$ cat config.mk
export PLATFORM = asap7
export DESIGN_NAME = alu4_nibble_sequencer
export DESIGN_NICKNAME = d
export VERILOG_FILES = /design/src/rtl/alu4_pkg.sv /design/src/rtl/alu4_nibble_sequencer.sv
export SDC_FILE = /design/constraint.sdc
export NUM_CORES = 1
export LEC_CHECK = 0
export ABC_AREA = 1
export BUFFER_PORTS_ARGS = -buffer_cell BUFx2_ASAP7_75t_R
export CORE_UTILIZATION = 56
export CORNER = BC
export DETAILED_ROUTE_END_ITERATION = 8
export PLACE_DENSITY = 0.89
export RECOVER_POWER = 100
export REMOVE_ABC_BUFFERS = 1
export SKIP_CTS_REPAIR_TIMING = 1
export SLEW_MARGIN = 0
export SYNTH_ARGS = -nofsm -noshare
export SYNTH_HDL_FRONTEND = slang
export SYNTH_SLANG_ARGS = --single-unit
$ cat constraint.sdc
# times in ps, capacitances in fF
create_clock -name clk -period 260 [get_ports clk]
set_input_delay 13 -clock clk [delete_from_list [all_inputs] [get_ports clk]]
set_output_delay 13 -clock clk [all_outputs]
set_load 2 [all_outputs]
$ cat src/rtl/alu4_pkg.sv
`default_nettype none
// ============================================================================
//  Module      : alu4_pkg
//  Description : Shared opcode constants, nibble-order helper and sequencer
//                state type for the 4-bit ALU and its multi-cycle controller.
//  Revision    : 1.0  initial release
// ============================================================================
package alu4_pkg;

    // Opcodes used by the controller's ordering rule and by integration code
    localparam logic [3:0] OP_ADC = 4'h4;   // A + B + cin
    localparam logic [3:0] OP_RRC = 4'hF;   // rotate right through rcin
    localparam logic [3:0] OP_SHR = 4'hD;   // shift right

    // Sequencer states; the controller keeps these as plain 2-bit codes
    typedef enum logic [1:0] {
        SEQ_IDLE = 2'd0,
        SEQ_RUN  = 2'd1,
        SEQ_DONE = 2'd2
    } seq_state_t;

    // Right shifts/rotates must see the high nibble first so the bit shifted
    // out of each nibble can feed the next lower one through rcout/rcin.
    function automatic logic op_is_msb_first(input logic [3:0] op);
        return ((op[3:2] == 2'b11) && op[0]) || (op == 4'b0111);
    endfunction

endpackage : alu4_pkg
`default_nettype wire

$ cat src/rtl/alu4_nibble_sequencer.sv
`default_nettype none
// ============================================================================
//  Module      : alu4_nibble_sequencer
//  Description : Runs an external combinational 4-bit ALU over NIBBLES-wide
//                operands, one nibble per clock, chaining math and rotate
//                carries and accumulating result and flags. start/busy/done
//                handshake; back-to-back ops via the DONE state.
//  Revision    : 1.0  initial release
// ============================================================================
module alu4_nibble_sequencer
    import alu4_pkg::*;
#(
    parameter int NIBBLES = 4
) (
    input  logic                   clk,
    input  logic                   rst_n,
    // request side
    input  logic                   start,
    input  logic [3:0]             op,
    input  logic [4*NIBBLES-1:0]   a,
    input  logic [4*NIBBLES-1:0]   b,
    input  logic                   cin,
    input  logic                   rcin,
    output logic                   busy,
    output logic                   done,
    output logic [4*NIBBLES-1:0]   result,
    output logic                   cout,
    output logic                   rcout,
    output logic                   ovf,
    output logic                   zero,
    // ALU core side
    output logic [3:0]             alu_a,
    output logic [3:0]             alu_b,
    output logic [3:0]             alu_op,
    output logic                   alu_cin,
    output logic                   alu_rcin,
    input  logic [3:0]             alu_y,
    input  logic                   alu_cout,
    input  logic                   alu_rcout,
    input  logic                   alu_ovf
);

    localparam int c_width = 4 * NIBBLES;
    localparam int c_cnt_w = $clog2(NIBBLES);

    localparam logic [c_cnt_w-1:0] c_last = c_cnt_w'(NIBBLES - 1);

    localparam logic [1:0] c_st_idle = SEQ_IDLE;
    localparam logic [1:0] c_st_run  = SEQ_RUN;
    localparam logic [1:0] c_st_done = SEQ_DONE;

    logic [1:0]           r_state;
    logic [1:0]           w_state_next;
    logic [c_cnt_w-1:0]   r_cnt;
    logic [3:0]           r_op;
    logic [c_width-1:0]   r_a;
    logic [c_width-1:0]   r_b;
    logic [c_width-1:0]   r_result;
    logic                 r_carry;
    logic                 r_rcarry;
    logic                 r_cout;
    logic                 r_rcout;
    logic                 r_ovf;
    logic                 r_zero;

    logic                 w_accept;
    logic                 w_run;
    logic                 w_last;
    logic                 w_msb_first;
    logic [c_cnt_w-1:0]   w_idx;
    logic [c_cnt_w+1:0]   w_base;

    // A request is taken whenever no nibbles are in flight (IDLE or DONE)
    assign w_accept    = start && ((r_state == c_st_idle) || (r_state == c_st_done));
    assign w_run       = (r_state == c_st_run);
    assign w_last      = (r_cnt == c_last);
    assign w_msb_first = op_is_msb_first(r_op);

    // Nibble position for this cycle and its bit offset in the wide words
    assign w_idx  = w_msb_first ? (c_last - r_cnt) : r_cnt;
    assign w_base = {w_idx, 2'b00};

    // Next-state selection for the IDLE/RUN/DONE controller
    always_comb begin
        w_state_next = r_state;
        case (r_state)
            c_st_idle: if (start) w_state_next = c_st_run;
            c_st_run:  if (w_last) w_state_next = c_st_done;
            c_st_done: w_state_next = start ? c_st_run : c_st_idle;
            default:   w_state_next = c_st_idle;
        endcase
    end

    // State register; reset aborts any op in flight without a done pulse
    always_ff @(posedge clk or negedge rst_n) begin
        if (!rst_n) begin
            r_state <= c_st_idle;
        end else begin
            r_state <= w_state_next;
        end
    end

    // Request latch and nibble counter
    always_ff @(posedge clk or negedge rst_n) begin
        if (!rst_n) begin
            r_op  <= '0;
            r_a   <= '0;
            r_b   <= '0;
            r_cnt <= '0;
        end else if (w_accept) begin
            r_op  <= op;
            r_a   <= a;
            r_b   <= b;
            r_cnt <= '0;
        end else if (w_run) begin
            r_cnt <= r_cnt + 1'b1;
        end
    end

    // Carry chain: seeded from the request, then fed back from the ALU
    always_ff @(posedge clk or negedge rst_n) begin
        if (!rst_n) begin
            r_carry  <= 1'b0;
            r_rcarry <= 1'b0;
        end else if (w_accept) begin
            r_carry  <= cin;
            r_rcarry <= rcin;
        end else if (w_run) begin
            r_carry  <= alu_cout;
            r_rcarry <= alu_rcout;
        end
    end

    // Result and flag accumulation; values persist until the next accept
    always_ff @(posedge clk or negedge rst_n) begin
        if (!rst_n) begin
            r_result <= '0;
            r_cout   <= 1'b0;
            r_rcout  <= 1'b0;
            r_ovf    <= 1'b0;
            r_zero   <= 1'b0;
        end else if (w_accept) begin
            r_zero   <= 1'b1;
        end else if (w_run) begin
            r_result[w_base +: 4] <= alu_y;
            r_zero   <= r_zero & (alu_y == 4'h0);
            r_cout   <= alu_cout;
            r_rcout  <= alu_rcout;
            r_ovf    <= alu_ovf;
        end
    end

    // ALU drive is gated so the shared core sees zeros outside RUN
    assign alu_a    = w_run ? r_a[w_base +: 4] : 4'h0;
    assign alu_b    = w_run ? r_b[w_base +: 4] : 4'h0;
    assign alu_op   = w_run ? r_op             : 4'h0;
    assign alu_cin  = w_run ? r_carry          : 1'b0;
    assign alu_rcin = w_run ? r_rcarry         : 1'b0;

    assign busy   = w_run;
    assign done   = (r_state == c_st_done);
    assign result = r_result;
    assign cout   = r_cout;
    assign rcout  = r_rcout;
    assign ovf    = r_ovf;
    assign zero   = r_zero;

endmodule : alu4_nibble_sequencer
`default_nettype wire

==> impl_metrics.env, run 1 <==
export IMPL_postLayoutCellArea_sq_um=71.8
export IMPL_max_vdd_ir_drop_v=0.0126
export IMPL_die_width_microns=11.6
export IMPL_detail_route_antenna_nets=0
export IMPL_detailedPlacementHpwl_microns=731
export IMPL_finClkSkew_ps=3.14
export IMPL_port_buffers=83
export IMPL_grt_pass1_vias=3522
export IMPL_hold_class="in -> reg"
export IMPL_grt_max_degree=67
export IMPL_post_synth_top_area_cell="DFFASRHQNx1_ASAP7_75t_R"
export IMPL_synth_cells_most_frequent="DFFASRHQNx1_ASAP7_75t_R, AO21x1_ASAP7_75t_R, AOI21x1_ASAP7_75t_R"
export IMPL_critical_path_startpoint_type="register"
export IMPL_ctsHtreeMaxLevel=3
export IMPL_die_area_sq_um=134
export IMPL_routed_via_count=4187
export IMPL_cts_buffers=9
export IMPL_grtUsageTotal_pct=9.36
export IMPL_net_switching_power_mw=1.15
export IMPL_timing_setup_critical_path_class="reg -> out"
export IMPL_violations="hold timing"
export IMPL_synth_top_flop_cell="DFFASRHQNx1_ASAP7_75t_R"
export IMPL_ioPinCount=84
export IMPL_p_seq_share_pct=29.9
export IMPL_detail_route_drc_violations=0
export IMPL_wl_microns=1140
export IMPL_tightestPinTransition_ps=135
export IMPL_crit_start="r_op[0]"
export IMPL_fp_row_count=35
export IMPL_worst_setup_hold_path_clk_slew_ps=22
export IMPL_layoutNonFillerInstCount=679
export IMPL_portion_of_total_power_attributed_to_combinational_logic_pct=58.9
export IMPL_cp_max_fo=16
export IMPL_placed_cells_incl_taps=547
export IMPL_ys_types=21
export IMPL_final_setup_viol_count=0
export IMPL_final_layout_size_suffix_gt1_share_pct=40.4
export IMPL_synth_cell_area_sq_um=51.4
export IMPL_post_synth_inst_count=345
export IMPL_setup_worst_path_end="alu_b[0]"
export IMPL_rsz0062_at_grt="yes"
export IMPL_timing_max_transition_violations_final=0
export IMPL_detail_route_wirelength_m2_microns=388
export IMPL_post_synth_cell_area_avg_sq_um=0.149
export IMPL_p_clk_share_pct=11.3
export IMPL_worstPathRequired_ps=247
export IMPL_max_freq_mhz=3930
export IMPL_clock_latency_ps=45
export IMPL_synth_top_cell_area_share_pct=45.7
export IMPL_ys_top_cells_by_area="DFFASRHQNx1_ASAP7_75t_R, AOI21x1_ASAP7_75t_R, OAI21x1_ASAP7_75t_R"
export IMPL_dr_pass1_iters=6
export IMPL_insertedDiodeCount=0
export IMPL_cts_root_buffer="BUFx2_ASAP7_75t_R"
export IMPL_finalWorstPathRequiredPeriod_ps=255
export IMPL_wl_m4_microns=126
export IMPL_final_period_utilization_pct=97.9
export IMPL_areaGrowthSynthToFinish_pct=39.7
export IMPL_place_area_sq_um=61.5
export IMPL_start_util_pct=57.2
export IMPL_wl_per_cell_microns=1.68
export IMPL_grt_overflow_total=0
export IMPL_timing_max_cap_violations=0
export IMPL_critPathCaptureType="output pin"
export IMPL_yosys_register_bits=62
export IMPL_core_area_sq_um=89.8
export IMPL_power_per_cell_area_nw_per_um2=35700
export IMPL_rr_worst_depth=8
export IMPL_filler_cell_count=421
export IMPL_grt_pass1_wl_microns=1660
export IMPL_timing_max_slew_rel_slack_pct=57.9
export IMPL_run_status="complete, but fails checks"
export IMPL_fp_dieH_microns=11.6
export IMPL_whs_ps=-8.89
export IMPL_asyncSetResetFlopFracSynth_pct=100
export IMPL_fin_nets=652
export IMPL_yosys_cell_count_top_type="DFFASRHQNx1_ASAP7_75t_R"
export IMPL_tritoncts="done"
export IMPL_cp_arrival_ps=242
export IMPL_ys_seq_area_share_pct=45.7
export IMPL_clockBufferDepth=2
export IMPL_switching_share_pct=45.0
export IMPL_cellInternalPower_mw=1.41
export IMPL_cts_num_sinks=62
export IMPL_drt_iter0_drc=107
export IMPL_leakagePower_nw=33.4
export IMPL_vias_per_cell=6.17
export IMPL_wl_m3_microns=601
export IMPL_finalWeightedCongestion=0.575
export IMPL_highest_signal_layer="M5"
export IMPL_timing_reg2reg_setup_slack_ps=43
export IMPL_hold_violations=14
export IMPL_crit_reg2reg_capture="result[14]"
export IMPL_yosysWarningCount=1
export IMPL_crit_reg2reg_launch="r_op[0]"
[worst max-delay path, stage by stage, from the launching register on]
cell                     delay [ps]
DFFASRHQNx1_ASAP7_75t_R          53
NOR2x2_ASAP7_75t_R               23
INVx3_ASAP7_75t_R                13
OAI21x1_ASAP7_75t_R              18
BUFx4f_ASAP7_75t_R               27
AOI21x1_ASAP7_75t_R              13
OAI21x1_ASAP7_75t_R              13
AOI21x1_ASAP7_75t_R               9
BUFx2_ASAP7_75t_R                18
[cell families (layout without fill, tap and decap cells)]
family / count (synthesis) / in the layout / share of synthesized area [%]
AND/OR/NAND/NOR: 107 / 107 / 22.7
flip-flops: 62 / 62 / 45.7
XOR/XNOR: 1 / 1 / 0.312
AO/OA/AOI/OAI: 120 / 120 / 25.0
buffers and inverters: 54 / 257 / 6.19
other: 1 / 62 / 0.0851
[through the flow]
| stage | hold WS [ps] | worst slack, ps | setup TNS [ps] | total power [mW] | utilization (%) |
|---|---|---|---|---|---|
| final | -8.89 | 5.46 | 0 | 2.56 | 79.9 |
| after global placement | 27.7 | 54.5 | 0 | 2.11 | 68.4 |
| after global routing | -11.2 | -3.13 | -9.59 | 2.65 | 79.9 |
| after CTS | -23.4 | 2.78 | 0 | 2.42 | 70.4 |
| after floorplan | -3.90 | 18.3 | 0 | 1.84 | - |
| after detailed placement | 27.8 | 48.2 | 0 | 2.13 | 68.4 |
[final cells by class]
class | count | area, sq um | share of cell area (%)
multi-input cells | 228 | 24.7 | 34.3
flip-flops and latches | 62 | 23.5 | 32.7
repair buffers | 210 | 15.7 | 21.8
tie cells | 62 | 2.71 | 3.78
well taps | 70 | 2.04 | 2.84
clock buffers | 15 | 1.74 | 2.42
inverters | 31 | 1.41 | 1.97
clock inverters | 1 | 0.0729 | 0.102
[worst min-delay path by stage]
| stage | from | endpoint | slack (ps) | depth (start not counted) |
|---|---|---|---|---|
| after CTS | b[0] | r_b[0] | -23 | 2 |
| after floorplan | rst_n | cout | -4 | 0 |
| after global placement | b[4] | r_b[4] | 28 | 2 |
| final | alu_cout | cout | -9 | 3 |
| after detailed placement | a[12] | r_a[12] | 28 | 2 |
| after global routing | alu_cout | cout | -11 | 3 |
[registers in the layout, indices dropped and copies added, names as in the netlist]
signal / count
r_state: 2
r_rcarry: 1
ovf: 1
zero: 1
r_b: 16
r_a: 16
cout: 1
result: 16
r_carry: 1
r_op: 4
r_cnt: 2
rcout: 1
[metal layers]
metal / vias to the layer above / track usage, %
M3: 304 / 18.0
M6: 0 / 0
M7: - / 0
M1: 1599 / -
M4: 36 / 4.07
M2: 2248 / 22.1
M5: 0 / 2.06
[power groups by stage]
stage | sequential, mW | clock (mW) | combinational (mW)
3_5_place_dp | 0.775 | 0 | 1.36
4_1_cts | 0.764 | 0.290 | 1.36
6_report | 0.765 | 0.288 | 1.51
5_1_grt | 0.775 | 0.302 | 1.57
2_1_floorplan | 0.758 | 0 | 1.08
3_3_place_gp | 0.773 | 0 | 1.34
[placed cells by master, fill, tap and decap left out, types with 3 or more instances in the layout]
cell,synthesis,final
BUFx2_ASAP7_75t_R,17,209
DFFASRHQNx1_ASAP7_75t_R,62,62
TIEHIx1_ASAP7_75t_R,1,62
AO21x1_ASAP7_75t_R,42,42
AOI21x1_ASAP7_75t_R,40,40
NOR2x1_ASAP7_75t_R,37,37
OAI21x1_ASAP7_75t_R,36,36
INVx1_ASAP7_75t_R,28,28
NAND3x1_ASAP7_75t_R,19,19
NAND2x1_ASAP7_75t_R,19,19
AND3x1_ASAP7_75t_R,15,15
BUFx3_ASAP7_75t_R,6,8
NAND2x2_ASAP7_75t_R,7,7
NOR2x2_ASAP7_75t_R,5,5
BUFx12_ASAP7_75t_R,0,4
AND2x2_ASAP7_75t_R,3,3
(Power assumes the default switching activity.)
==> run 2, diff against run 1 <==
MAX_ROUTING_LAYER = M5   (was default)
SETUP_SLACK_MARGIN = 10.0   (was default)
==> run 2 against run 1 <==
- the flow still finishes with violations (hold timing)
- cell count decreased by 2.4%
- worst setup slack improved by 9.1 ps
- critical endpoint is now alu_a[0]
- global-route usage increased by 3.2 points
- clock-buffer cell count decreased by 2
- cell area decreased by 2.0%
- clock power decreased by 14%
- first-iteration DRC count increased by 5.6%
- largest power group unchanged
- maximum frequency increased by 3.7%
- largest cell class unchanged
==> impl_metrics.env, run 2 (synthesized netlist as in run 1, its figures left out) <==
export IMPL_finClkSkew_ps=2.96
export IMPL_run_status="complete, but fails checks"
export IMPL_detailedPlacementHpwl_microns=758
export IMPL_grt_max_degree=67
export IMPL_dr_pass1_iters=2
export IMPL_vias_per_cell=6.21
export IMPL_aggregate_negative_setup_slack_ps=0
export IMPL_violations="hold timing"
export IMPL_hold_class="in -> async"
export IMPL_layoutNonFillerInstCount=663
export IMPL_filler_cell_count=416
export IMPL_critPathCaptureType="output pin"
export IMPL_layout_common_cells="BUFx2_ASAP7_75t_R, DFFASRHQNx1_ASAP7_75t_R, TIEHIx1_ASAP7_75t_R"
export IMPL_detail_route_drc_violations=0
export IMPL_wl_per_cell_microns=1.71
export IMPL_insertedDiodeCount=0
export IMPL_die_width_microns=11.6
export IMPL_placed_cells_incl_taps=547
export IMPL_fp_row_count=35
export IMPL_cts_buffers=9
export IMPL_cts_num_sinks=62
export IMPL_gr_usage_m3_pct=18.7
export IMPL_grt_overflow_total=0
export IMPL_drt_iter0_drc=113
export IMPL_areaGrowthSynthToFinish_pct=37.0
export IMPL_timing_setup_critical_path_class="reg -> out"
export IMPL_grt_pass1_vias=3462
export IMPL_max_vdd_ir_drop_v=0.0122
export IMPL_leakagePower_nw=33.0
export IMPL_finalWorstPathRequiredPeriod_ps=245
export IMPL_finalWeightedCongestion=0.638
export IMPL_rsz0062_at_grt="no"
export IMPL_global_route_usage_m4_pct=2.56
export IMPL_whs_ps=-2.67
export IMPL_fp_dieH_microns=11.6
export IMPL_ctsHtreeMaxLevel=3
export IMPL_dp_worst_setup_slack_ps=49.4
export IMPL_final_core_util_pct=78.4
export IMPL_setup_ws_ps=14.6
export IMPL_power_per_cell_area_nw_per_um2=34900
export IMPL_place_area_sq_um=61.5
export IMPL_detail_route_antenna_nets=0
export IMPL_wl_microns=1140
export IMPL_fin_nets=639
export IMPL_clock_latency_ps=44
export IMPL_final_setup_viol_count=0
export IMPL_grt_pass1_wl_microns=1680
export IMPL_critical_path_startpoint_type="register"
export IMPL_final_layout_size_suffix_gt1_share_pct=37.9
export IMPL_grt_use_m2_pct=23.3
export IMPL_grtUsageTotal_pct=12.6
export IMPL_tritoncts="done"
export IMPL_routed_via_count=4118
export IMPL_cts_root_buffer="BUFx2_ASAP7_75t_R"
export IMPL_timing_max_transition_violations_final=0
export IMPL_die_area_sq_um=134
export IMPL_wl_m4_microns=125
export IMPL_worstPathRequired_ps=247
export IMPL_timing_max_cap_violations=0
export IMPL_timing_max_slew_rel_slack_pct=53.3
export IMPL_max_freq_mhz=4070
export IMPL_cp_max_fo=16
export IMPL_wl_m3_microns=601
export IMPL_final_seq_area_sq_um=23.5
export IMPL_start_util_pct=57.2
export IMPL_worst_setup_hold_path_clk_slew_ps=21
export IMPL_hold_violations=2
export IMPL_cp_arrival_ps=232
export IMPL_ioPinCount=84
export IMPL_grt_most_used_layer="M2"
export IMPL_core_area_sq_um=89.8
export IMPL_tightestPinTransition_ps=149
export IMPL_clockBufferDepth=2
export IMPL_multiInputGateArea_sq_um=24.4
export IMPL_postLayoutCellArea_sq_um=70.4
export IMPL_finalPower_mw=2.46
export IMPL_detail_route_wirelength_m2_microns=379
export IMPL_layout_cells_most_common="BUFx2_ASAP7_75t_R"
export IMPL_final_period_utilization_pct=94.4
export IMPL_port_buffers=83
==> run 2: cell count changes in the layout (fill, tap and decap cells not counted), moves of 2 or more <==
cell / delta
NAND2x1_ASAP7_75t_R: +3
BUFx2_ASAP7_75t_R: -20
BUFx4f_ASAP7_75t_R: -2
NOR2x2_ASAP7_75t_R: -2
BUFx6f_ASAP7_75t_R: +3
BUFx3_ASAP7_75t_R: +5
NAND2x2_ASAP7_75t_R: -3
NOR2x1_ASAP7_75t_R: +2
==> run 2: metal layers <==
layer | vias up | part of all wire (%)
M1 | 1570 | -
M2 | 2227 | 33
M3 | 285 | 53
M4 | 36 | 11
M5 | 0 | 2.5
M6 | 0 | 0
M7 | - | 0
==> run 2: cell type report <==
cell class / instances / share of cell area (%)
clock buffers: 13 / 2.03
multi-input cells: 228 / 34.6
tie cells: 62 / 3.85
inverters: 31 / 2.01
well taps: 70 / 2.90
repair buffers: 197 / 21.2
flip-flops and latches: 62 / 33.4
==> run 2: where the power goes <==
group | switching [mW] | internal [mW]
clock network | 0.119 | 0.128
logic | 0.862 | 0.591
registers | 0.141 | 0.617
==> run 2: worst max-delay path: stages (launching register included) <==
cell	delay (ps)
DFFASRHQNx1_ASAP7_75t_R	54
AND2x2_ASAP7_75t_R	29
OAI21x1_ASAP7_75t_R	20
BUFx6f_ASAP7_75t_R	22
AOI21x1_ASAP7_75t_R	12
OAI21x1_ASAP7_75t_R	13
AOI21x1_ASAP7_75t_R	10
BUFx2_ASAP7_75t_R	19
==> run 2: worst paths after layout <==
check                            from         end  slack (ps)  cells past startpoint
hold / removal                  rst_n     r_op[0]          -3                      2
hold reg to reg            result[13]  result[13]          46                      3
max in group asynchronous       rst_n   result[5]         178                      3
setup / recovery              r_op[1]    alu_a[0]          15                      7
setup reg to reg              r_op[0]   result[4]          31                      9
min in group clk                b[14]     r_b[14]           2                      4
